### src/rtl/buf_arb_32bit_pkg.sv
// buf_arb_pkg: shared types and helpers for the buf_arb_32bit arbiter.
//   state_e  - burst FSM state (IDLE / LOCKED)
//   pick_t   - result of a round-robin search (found flag + index)
//   rr_pick  - rotate-priority search from a pointer, wrapping modulo n
package buf_arb_pkg;
  localparam int DATA_W_DEF = 32;
  localparam int MAX_REQ    = 8;   // upper bound on NUM_REQ supported by rr_pick
  localparam int MAX_ID_W   = 3;

  typedef enum logic {
    IDLE   = 1'b0,
    LOCKED = 1'b1
  } state_e;

  typedef struct packed {
    logic                found;
    logic [MAX_ID_W-1:0] idx;
  } pick_t;

  // First set bit of valid at or above ptr, wrapping at n.
  // ptr < n is assumed, so one subtraction folds the index back into range.
  function automatic pick_t rr_pick(input logic [MAX_REQ-1:0]  valid,
                                    input logic [MAX_ID_W-1:0] ptr,
                                    input int unsigned         n);
    pick_t       r;
    int unsigned j;
    r = '0;
    for (int unsigned k = 0; k < MAX_REQ; k++) begin
      j = {29'd0, ptr} + k;
      if (j >= n) j = j - n;
      if (k < n && !r.found && valid[j[2:0]]) begin
        r.found = 1'b1;
        r.idx   = j[2:0];
      end
    end
    return r;
  endfunction
endpackage

### src/rtl/buf_arb_32bit_if.sv
// buf_arb_32bit_if: requester-side and downstream-side handshake bundle.
//   req_valid/req_last/req_data -> arbiter, req_ready <- arbiter
//   out_valid/out_data/out_id/out_last <- arbiter, out_ready -> arbiter
//   master: traffic source/sink side; slave: the arbiter.
interface buf_arb_32bit_if
  import buf_arb_pkg::*;
#(
  parameter int NUM_REQ = 4,
  parameter int DATA_W  = DATA_W_DEF,
  parameter int ID_W    = $clog2(NUM_REQ)
);
  logic [NUM_REQ-1:0]        req_valid;
  logic [NUM_REQ-1:0]        req_last;
  logic [NUM_REQ*DATA_W-1:0] req_data;
  logic [NUM_REQ-1:0]        req_ready;
  logic                      out_valid;
  logic [DATA_W-1:0]         out_data;
  logic [ID_W-1:0]           out_id;
  logic                      out_last;
  logic                      out_ready;

  modport master (
    output req_valid, req_last, req_data, out_ready,
    input  req_ready, out_valid, out_data, out_id, out_last
  );

  modport slave (
    input  req_valid, req_last, req_data, out_ready,
    output req_ready, out_valid, out_data, out_id, out_last
  );
endinterface

### src/rtl/buf_arb_32bit_rr_picker.sv
// rr_picker: combinational rotate-priority encoder.
//   valid [NUM_REQ] - candidate requesters
//   ptr   [ID_W]    - highest-priority position this round
//   idx   [ID_W]    - winning requester (meaningful when found)
//   found           - at least one valid bit set
module rr_picker
  import buf_arb_pkg::*;
#(
  parameter int NUM_REQ = 4,
  parameter int ID_W    = $clog2(NUM_REQ)
) (
  input  logic [NUM_REQ-1:0] valid,
  input  logic [ID_W-1:0]    ptr,
  output logic [ID_W-1:0]    idx,
  output logic               found
);
  pick_t pick;

  always_comb begin
    pick  = rr_pick(MAX_REQ'(valid), MAX_ID_W'(ptr), NUM_REQ);
    idx   = pick.idx[ID_W-1:0];
    found = pick.found;
  end

  // Upper index bits are always zero for smaller NUM_REQ.
  if (ID_W < MAX_ID_W) begin : g_unused_hi
    logic unused_idx_hi;
    assign unused_idx_hi = ^pick.idx[MAX_ID_W-1:ID_W];
  end
endmodule

### src/rtl/buf_arb_32bit.sv
// buf_arb_32bit: round-robin burst arbiter sharing one registered output
// word among NUM_REQ requesters.
//   clk, reset - rising-edge clock, synchronous active-high reset
//   bus        - slave side of buf_arb_32bit_if (requests in, tagged word out)
//   busy       - registered, high while a multi-beat burst holds the stage
module buf_arb_32bit
  import buf_arb_pkg::*;
#(
  parameter int NUM_REQ = 4,
  parameter int DATA_W  = DATA_W_DEF,
  parameter int ID_W    = $clog2(NUM_REQ)
) (
  input  logic            clk,
  input  logic            reset,
  buf_arb_32bit_if.slave  bus,
  output logic            busy
);
  state_e                          state_q, state_d;
  logic [ID_W-1:0]                 owner_q, owner_d;
  logic [ID_W-1:0]                 rr_ptr_q, rr_ptr_d;
  logic                            out_valid_q, out_valid_d;
  logic [DATA_W-1:0]               out_data_q, out_data_d;
  logic [ID_W-1:0]                 out_id_q, out_id_d;
  logic                            out_last_q, out_last_d;
  logic                            busy_q, busy_d;

  logic [NUM_REQ-1:0][DATA_W-1:0]  req_data_a;
  logic [NUM_REQ-1:0]              req_ready;
  logic [ID_W-1:0]                 pick_idx, grant_idx, nxt_ptr;
  logic                            pick_found, grant_any, stage_free;
  logic                            accept, acc_last;

  assign req_data_a = bus.req_data;

  rr_picker #(.NUM_REQ(NUM_REQ), .ID_W(ID_W)) u_pick (
    .valid (bus.req_valid),
    .ptr   (rr_ptr_q),
    .idx   (pick_idx),
    .found (pick_found)
  );

  // Grant / ready generation. The locked owner keeps the grant even while
  // its valid is low, so nobody else can slip into the middle of a burst.
  always_comb begin
    stage_free = !out_valid_q || bus.out_ready;
    if (state_q == LOCKED) begin
      grant_idx = owner_q;
      grant_any = 1'b1;
    end else begin
      grant_idx = pick_idx;
      grant_any = pick_found;
    end
    req_ready = '0;
    if (!reset && stage_free && grant_any) req_ready[grant_idx] = 1'b1;
    accept   = |(bus.req_valid & req_ready);
    acc_last = bus.req_last[grant_idx];
    nxt_ptr  = (grant_idx == ID_W'(NUM_REQ - 1)) ? '0 : grant_idx + ID_W'(1);
  end

  // Next-state: pointer only moves at a burst end.
  always_comb begin
    state_d  = state_q;
    owner_d  = owner_q;
    rr_ptr_d = rr_ptr_q;
    if (accept) begin
      unique case (state_q)
        IDLE: begin
          if (acc_last) begin
            rr_ptr_d = nxt_ptr;
          end else begin
            state_d = LOCKED;
            owner_d = grant_idx;
          end
        end
        LOCKED: begin
          if (acc_last) begin
            state_d  = IDLE;
            rr_ptr_d = nxt_ptr;
          end
        end
        default: state_d = IDLE;
      endcase
    end
  end

  // Output stage: a new beat wins over a drain in the same cycle.
  always_comb begin
    out_valid_d = out_valid_q;
    out_data_d  = out_data_q;
    out_id_d    = out_id_q;
    out_last_d  = out_last_q;
    if (accept) begin
      out_valid_d = 1'b1;
      out_data_d  = req_data_a[grant_idx];
      out_id_d    = grant_idx;
      out_last_d  = acc_last;
    end else if (bus.out_ready) begin
      out_valid_d = 1'b0;
    end
    busy_d = (state_d == LOCKED);
  end

  always_ff @(posedge clk) begin
    if (reset) begin
      state_q     <= IDLE;
      owner_q     <= '0;
      rr_ptr_q    <= '0;
      out_valid_q <= 1'b0;
      out_data_q  <= '0;
      out_id_q    <= '0;
      out_last_q  <= 1'b0;
      busy_q      <= 1'b0;
    end else begin
      state_q     <= state_d;
      owner_q     <= owner_d;
      rr_ptr_q    <= rr_ptr_d;
      out_valid_q <= out_valid_d;
      out_data_q  <= out_data_d;
      out_id_q    <= out_id_d;
      out_last_q  <= out_last_d;
      busy_q      <= busy_d;
    end
  end

  assign bus.req_ready = req_ready;
  assign bus.out_valid = out_valid_q;
  assign bus.out_data  = out_data_q;
  assign bus.out_id    = out_id_q;
  assign bus.out_last  = out_last_q;
  assign busy          = busy_q;
endmodule

### src/flat_wrapper.sv
// flat-port wrapper written by rule: the top's interface ports become plain ports
module buf_arb_32bit_flat import buf_arb_pkg::*;
#(
  parameter int NUM_REQ = 4,
  parameter int DATA_W  = DATA_W_DEF,
  parameter int ID_W    = $clog2(NUM_REQ)
)
  (clk, reset, busy, bus_req_valid, bus_req_last, bus_req_data, bus_out_ready, bus_req_ready, bus_out_valid, bus_out_data, bus_out_id, bus_out_last);
  buf_arb_32bit_if #(.NUM_REQ(NUM_REQ), .DATA_W(DATA_W), .ID_W(ID_W)) bus_i ();
  input  logic clk;
  input  logic reset;
  output logic busy;
  input wire logic [$bits(bus_i.req_valid)-1:0] bus_req_valid;
  input wire logic [$bits(bus_i.req_last)-1:0] bus_req_last;
  input wire logic [$bits(bus_i.req_data)-1:0] bus_req_data;
  input wire logic [$bits(bus_i.out_ready)-1:0] bus_out_ready;
  output wire logic [$bits(bus_i.req_ready)-1:0] bus_req_ready;
  output wire logic [$bits(bus_i.out_valid)-1:0] bus_out_valid;
  output wire logic [$bits(bus_i.out_data)-1:0] bus_out_data;
  output wire logic [$bits(bus_i.out_id)-1:0] bus_out_id;
  output wire logic [$bits(bus_i.out_last)-1:0] bus_out_last;
  assign bus_i.req_valid = bus_req_valid;
  assign bus_i.req_last = bus_req_last;
  assign bus_i.req_data = bus_req_data;
  assign bus_i.out_ready = bus_out_ready;
  assign bus_req_ready = bus_i.req_ready;
  assign bus_out_valid = bus_i.out_valid;
  assign bus_out_data = bus_i.out_data;
  assign bus_out_id = bus_i.out_id;
  assign bus_out_last = bus_i.out_last;
  buf_arb_32bit #(.NUM_REQ(NUM_REQ), .DATA_W(DATA_W), .ID_W(ID_W)) u_core (.clk(clk), .reset(reset), .bus(bus_i), .busy(busy));
endmodule
### config.mk
export PLATFORM = asap7
export DESIGN_NAME = buf_arb_32bit_flat
export DESIGN_NICKNAME = d
export VERILOG_FILES = /design/src/rtl/buf_arb_32bit_pkg.sv /design/src/rtl/buf_arb_32bit_if.sv /design/src/rtl/buf_arb_32bit_rr_picker.sv /design/src/rtl/buf_arb_32bit.sv /design/src/flat_wrapper.sv
export SDC_FILE = /design/constraint.sdc
export NUM_CORES = 1
export LEC_CHECK = 0
export ABC_AREA = 0
export BUFFER_PORTS_ARGS = -buffer_cell BUFx2_ASAP7_75t_R
export CAP_MARGIN = 20
export CORE_ASPECT_RATIO = 0.75
export CORE_MARGIN = 0.5
export CORE_UTILIZATION = 50
export CORNER = TC
export DETAILED_ROUTE_END_ITERATION = 16
export PLACE_DENSITY = 0.83
export SETUP_SLACK_MARGIN = 20.0
export SYNTH_ARGS = -nofsm -noshare
export SYNTH_HDL_FRONTEND = slang
export SYNTH_SLANG_ARGS = --single-unit
export TNS_END_PERCENT = 100
### constraint.sdc
# times in ps, capacitances in fF
create_clock -name clk -period 840 [get_ports clk]
set_input_delay 42 -clock clk [delete_from_list [all_inputs] [get_ports clk]]
set_output_delay 42 -clock clk [all_outputs]
set_load 2 [all_outputs]
==> flow_summary.toml, run 1 <==
[status]
status = "completed"

[drt]
wirelength_um = 1300
wl_m2_um = 448
dr_wl_m4_um = 218
drc = 0
first_iter_violations = 98
vias_per_cell = 7.22
vias = 4823
wire_per_inst_um = 1.94
firstDrtPassIters = 3
ant_nets = 0
m3_wirelength_um = 579

[floorplanning]
die_h_um = 9.64
start_util_pct = 51.9
pin_count = 180
die_x_um = 12.5
core.rowCount = 31
core_area_um2 = 95.8
die-area_um2 = 121

[cts]
post_cts.repair.setup_buffers = 0
root_buffer = "BUFx4"
cts_resized = 0
cts_tree = "done"
cts_buffers = 5
clock_latency_ps = 56
h-tree-depth = 2
clkSlewWorstSetupHoldPaths_ps = 25
cts_sinks = 41
cts_max_path_buffers = 2
ctsHoldBuffers = 0

[place]
place_area_um2 = 61.2
gp_congestion = 0.556
port_buffers = 179
dp_hpwl_um = 919

[run]
drv_cap = 0

[finish]
fin_area_um2 = 62.0
area_growth_pct = 24.7
n_fill_cell = 599
antenna_cells = 0
layout-drive-gt1-share_pct = 56.9
nets = 745

[timing]
worst_slew_pin_slew_ps = 269
fin_crit_sh_pct = 65.0
clock_skew_ps = 3.08
hold_viol = 0
slew_violations = 0
max-slew-margin-rel_pct = 16.0
period_minus_slack_ps = 546
finalSetupTns_ps = 0
setup_viol = 0
fmax_mhz = 1830
rsz0062_at_grt = "no"

[power]
p_clk_share_pct = 6.2
power.leakage_nw = 58.3
p_seq_share_pct = 19.9
p_switching_uw = 238
sw_frac_of_total_pct = 41.9
vdd_drop_max_v = 0.00245
p_int_uw = 330
comb_power_share_pct = 74.0
power_per_cell_area_mw_per_mm2 = 9160

[grt]
grt_max_degree = 68
overflow = 0
grt_pass1_wl_um = 2060
grtUsageTotal_pct = 13.4
grt_pass1_vias = 4704

[yosys]
netlist_instances = 461
syn_nets = 600
synth_warnings = 1
seq_area_frac_synth_pct = 24.0
async_flop_share_pct = 0
synth_area_leader_cell = "DFFHQNx1"
synth_area_leaders = "DFFHQNx1 (24%), OA21x2 (15%), AND3x1 (12%)"
synth.cells.most_frequent = "OA21x2 (73), AND3x1 (68), INVx1 (43)"
synth_flop_cell = "DFFHQNx1"
synth_area_um2 = 49.7
ys_ff_latch = 41
syn_area_per_cell_um2 = 0.108
netlist.area_leader.share_pct = 24.0
yosysMostFrequentCell = "OA21x2"
synth_cell_types = 27

[hold_path]
holdCritPathClass = "in2reg"

[setup_path]
cpLargestDelayFamily = "simple AND/OR/NAND/NOR gates"
worstPathRequired_ps = 798
slowest_delay_ps = 157
crit_top_cell = "NAND2x1"
crit_type = "reg2out"
crit_buf_inv = 3
critPathMaxFanout = 63
cp-end-kind = "primary output"
start_kind = "flop"
crit_slowest_cell = "NAND2x1"
path_cells = "INVx1 > NAND2x1 > BUFx3 > NAND2x1 > AND3x1 > BUFx2"
critPathArrivalTime_ps = 504
layout make-up:
cell class	count	area [um2]	area share [%]
Clock buffer	6	0.714	1.15
Clock inverter	1	0.0729	0.118
Inverter	45	2.00	3.22
Multi-Input combinational cell	331	32.2	51.9
Sequential cell	41	12.0	19.3
Tap cell	62	1.81	2.91
Timing Repair Buffer	182	13.3	21.5
power by group through the flow:
stage / Combinational [mW] / Clock [mW] / Sequential (mW)
after floorplan: 0.379 / 0 / 0.113
after global placement: 0.413 / 0 / 0.116
after detailed placement: 0.417 / 0 / 0.116
after CTS: 0.418 / 0.0352 / 0.113
after global routing: 0.439 / 0.0365 / 0.114
final: 0.420 / 0.0350 / 0.113
cells in the final DEF, fill, tap and decap left out, types with 2 or more instances in the layout:
cell	count
NAND2x1	7
INVx1	43
DFFHQNx1	41
AO21x1	39
AOI211x1	2
AND4x1	3
OAI21x1	3
AND2x2	42
AO221x1	2
OA21x2	73
OA211x2	37
INVx2	2
OR3x1	37
NOR2x1	7
BUFx4	5
AND3x1	68
BUFx2	179
OR4x1	3
BUFx3	3
state kept, by name, indices dropped and copies added, names as in the netlist:
register and cells:
u_core.rr_ptr_q 2, u_core.bus.out_valid 1, u_core.bus.out_last 1, u_core.state_q 1
u_core.bus.out_data 32, u_core.owner_q 2, u_core.bus.out_id 2
per-stage QoR:
stage	hold slack [ps]	power (mW)	std cells	utilization [%]	setup slack, ps
after floorplan	59.7	0.492	461	-	500
after global placement	62.1	0.529	661	63.9	332
after detailed placement	64.9	0.533	661	63.9	323
after CTS	5.92	0.566	668	64.7	286
after global routing	5.76	0.590	668	64.7	270
final	7.04	0.568	668	64.7	294
final timing paths:
kind	from	to	slack [ps]	cells after the start
worst max-delay path	u_core.state_q	bus_req_ready[0]	294	6
worst min-delay path	reset	u_core.owner_q[1]	7	2
worst max register to register	u_core.state_q	u_core.bus.out_data[15]	303	7
worst min register to register	u_core.owner_q[1]	u_core.owner_q[1]	64	1
metal layers:
| layer | track usage [%] | up-vias | part of all wire [%] |
|---|---|---|---|
| M7 | 0 | - | 0 |
| M5 | 3.11 | 0 | 3.8 |
| M2 | 28.4 | 2392 | 35 |
| M1 | - | 1911 | - |
| M4 | 7.15 | 86 | 17 |
| M6 | 0 | 0 | 0 |
| M3 | 26.5 | 434 | 45 |
cells by family after synthesis:
kind of cell / synth area share [%]
xor gates and xnor gates: 0.322
AOI/OAI and AO/OA: 33.9
buffers and inverters: 11.3
and+or+nand+nor: 30.4
DFF: 24.0
Note: power is estimated with default switching activity, not from simulation.
==> run 2: changes to the inputs <==
--- a/config.mk
+++ b/config.mk
@@ -10,10 +10,10 @@
 export CAP_MARGIN = 20
 export CORE_ASPECT_RATIO = 0.75
 export CORE_MARGIN = 0.5
-export CORE_UTILIZATION = 50
+export CORE_UTILIZATION = 44
 export CORNER = TC
 export DETAILED_ROUTE_END_ITERATION = 16
-export PLACE_DENSITY = 0.83
+export PLACE_DENSITY = 0.77
 export SETUP_SLACK_MARGIN = 20.0
 export SYNTH_ARGS = -nofsm -noshare
 export SYNTH_HDL_FRONTEND = slang
==> constraint.sdc (replaced) <==
# times in ps, capacitances in fF
create_clock -name clk -period 450 [get_ports clk]
set_input_delay 22.5 -clock clk [delete_from_list [all_inputs] [get_ports clk]]
set_output_delay 22.5 -clock clk [all_outputs]
set_load 2 [all_outputs]
==> run 2 against run 1 <==
Clock power up 80%. Worst setup slack worse by 260 ps. Via count up 3.1%. Flip-flop and latch count unchanged. Wire length up 2.0%. Cell area up 1.7%. Die area up 12%. Critical path type is now reg2reg.
==> flow_summary.toml, run 2 (synthesized netlist as in run 1, its figures left out) <==
[drt]
m3_wirelength_um = 605
vias = 4971
dr_wl_m4_um = 206
firstDrtPassIters = 4
wirelength_um = 1320
ant_nets = 0
wire_per_inst_um = 1.93
first_iter_violations = 111
wl_m2_um = 473
vias_per_cell = 7.27
drc = 0

[floorplanning]
core.rowCount = 33
die-area_um2 = 136
die_x_um = 13.3
die_h_um = 10.2
core_area_um2 = 109
start_util_pct = 45.7
pin_count = 180

[timing]
fin_crit_sh_pct = 92.0
period_minus_slack_ps = 414
hold_viol = 0
worst_slew_pin_slew_ps = 219
clock_skew_ps = 3.18
setup_slack_ps = 36.2
max-slew-margin-rel_pct = 31.4
setup_viol = 0
slew_violations = 0
rsz0062_at_grt = "no"
fmax_mhz = 2420
finalSetupTns_ps = 0

[setup_path]
slowest_delay_ps = 84
r2r_start = "u_core.rr_ptr_q[1]"
critPathArrivalTime_ps = 468
rrSetupSlack_ps = 36
crit_slowest_cell = "OA211x2"
cp-end-kind = "flop"
r2r_end = "u_core.bus.out_data[16]"
path_cells = "INVx2 > AND2x2 > OA21x2 > OR4x1 > AO221x1 > OAI21x1 > OA211x2 > OA21x2"
crit_type = "reg2reg"
worstPathRequired_ps = 504
ff2ff_path_depth = 8
crit_top_cell = "OA21x2"
start_kind = "flop"
critPathMaxFanout = 37

[power]
p_clk_share_pct = 5.9
fin_total_pwr_mw = 1.07
power.leakage_nw = 59.6
comb_power_share_pct = 74.4
power_per_cell_area_mw_per_mm2 = 17000
sw_frac_of_total_pct = 42.1
p_seq_share_pct = 19.7
p_int_uw = 622
vdd_drop_max_v = 0.00432
p_switching_uw = 452

[place]
port_buffers = 179
post-place-ws_ps = 46.1
dp_hpwl_um = 952
gp_congestion = 0.566

[cts]
cts_tree = "done"
clkSlewWorstSetupHoldPaths_ps = 25
cts_buffers = 5
root_buffer = "BUFx4"
cts_sinks = 41
cts_max_path_buffers = 2
clock_latency_ps = 56
h-tree-depth = 2
post_cts.repair.setup_buffers = 0

[grt]
overflow = 0
grt_max_degree = 68
grtUsageTotal_pct = 12.0
grt_pass1_wl_um = 2120
grt_pass1_vias = 4739

[hold_path]
hold_depth = 3
holdCritPathClass = "in2reg"
hp-start = "bus_out_ready"
hold_end = "u_core.bus.out_valid"

[finish]
final_cell_mix = "BUFx2 (182), OA21x2 (73), AND3x1 (68)"
final_common_cell = "BUFx2"
layout-drive-gt1-share_pct = 57.9
area_growth_pct = 26.9
nets = 756
antenna_cells = 0
largest_reg_flops = 32
n_fill_cell = 620

[status]
status = "completed"

[run]
drv_cap = 0
run 2: cell count changes in the layout (fill, tap and decap cells not counted):
| cell | previous run | this run |
|---|---|---|
| BUFx10 | 1 | 0 |
| BUFx2 | 179 | 182 |
| BUFx3 | 3 | 11 |
| BUFx4f | 0 | 2 |
| DFFHQNx1 | 41 | 40 |
| DFFHQNx2 | 0 | 1 |
run 2: worst max-delay path by stage:
stage	slack, ps	cells after the start	from	end
global route	21	8	u_core.rr_ptr_q[0]	u_core.bus.out_data[16]
global placement	48	9	u_core.rr_ptr_q[1]	u_core.rr_ptr_q[0]
finish	36	8	u_core.rr_ptr_q[1]	u_core.bus.out_data[16]
floorplan	110	9	u_core.rr_ptr_q[1]	u_core.bus.out_data[7]
detailed placement	46	9	u_core.rr_ptr_q[1]	u_core.rr_ptr_q[1]
CTS	20	7	u_core.state_q	bus_req_ready[1]
run 2: area by class of cell:
| cell class | instances | area (um2) | share of cell area [%] |
|---|---|---|---|
| timing repair buffer | 193 | 14.3 | 22.6 |
| clock buffer | 7 | 0.700 | 1.11 |
| multi-input combinational | 331 | 32.2 | 51.0 |
| sequential | 41 | 12.0 | 19.0 |
| clock inverter | 1 | 0.0729 | 0.116 |
| tap | 66 | 1.92 | 3.05 |
| inverter | 45 | 2.00 | 3.17 |
run 2: worst max-delay path, delay by kind of cell, from the launching register on:
family | cells | cell delay, ps
buffers and inverters | 1 | 24
and+or+nand+nor | 2 | 54
DFF | 1 | 69
AOI/OAI and AO/OA | 5 | 248
run 2: timing repair:
item | in CTS | in global routing
endpoints found under the setup margin | 0 | 14
hold buffers | 2 | 0
hold endpoints to repair | 2 | 0
gates resized for setup | 0 | 3
run 2: stage by stage:
step / area, um2 / instances / utilization, % / hold WS (ps)
finish: 63.1 / 684 / 58.0 / 7.78
global route: 63.1 / 684 / 58.0 / 5.17
CTS: 63.1 / 684 / 58.0 / 5.96
detailed placement: 62.1 / 674 / 57.1 / 46.7
global placement: 62.1 / 674 / 57.1 / 46.3
floorplan: 49.7 / 461 / - / 43.7
run 2: power groups by stage:
stage / clock network (mW) / logic (mW) / registers (mW)
2_1_floorplan: 0 / 0.707 / 0.211
3_3_place_gp: 0 / 0.789 / 0.216
3_5_place_dp: 0 / 0.796 / 0.217
4_1_cts: 0.0634 / 0.799 / 0.211
5_1_grt: 0.0668 / 0.838 / 0.214
6_report: 0.0630 / 0.800 / 0.211
run 2: routing by layer:
metal  up-vias  track usage [%]  part of all wire, %
M7           -                0                    0
M6           0                0                    0
M5           0             2.03                  2.8
M4          87             5.46                   16
M3         424             23.4                   46
M2        2526             27.3                   36
M1        1934                -                    -
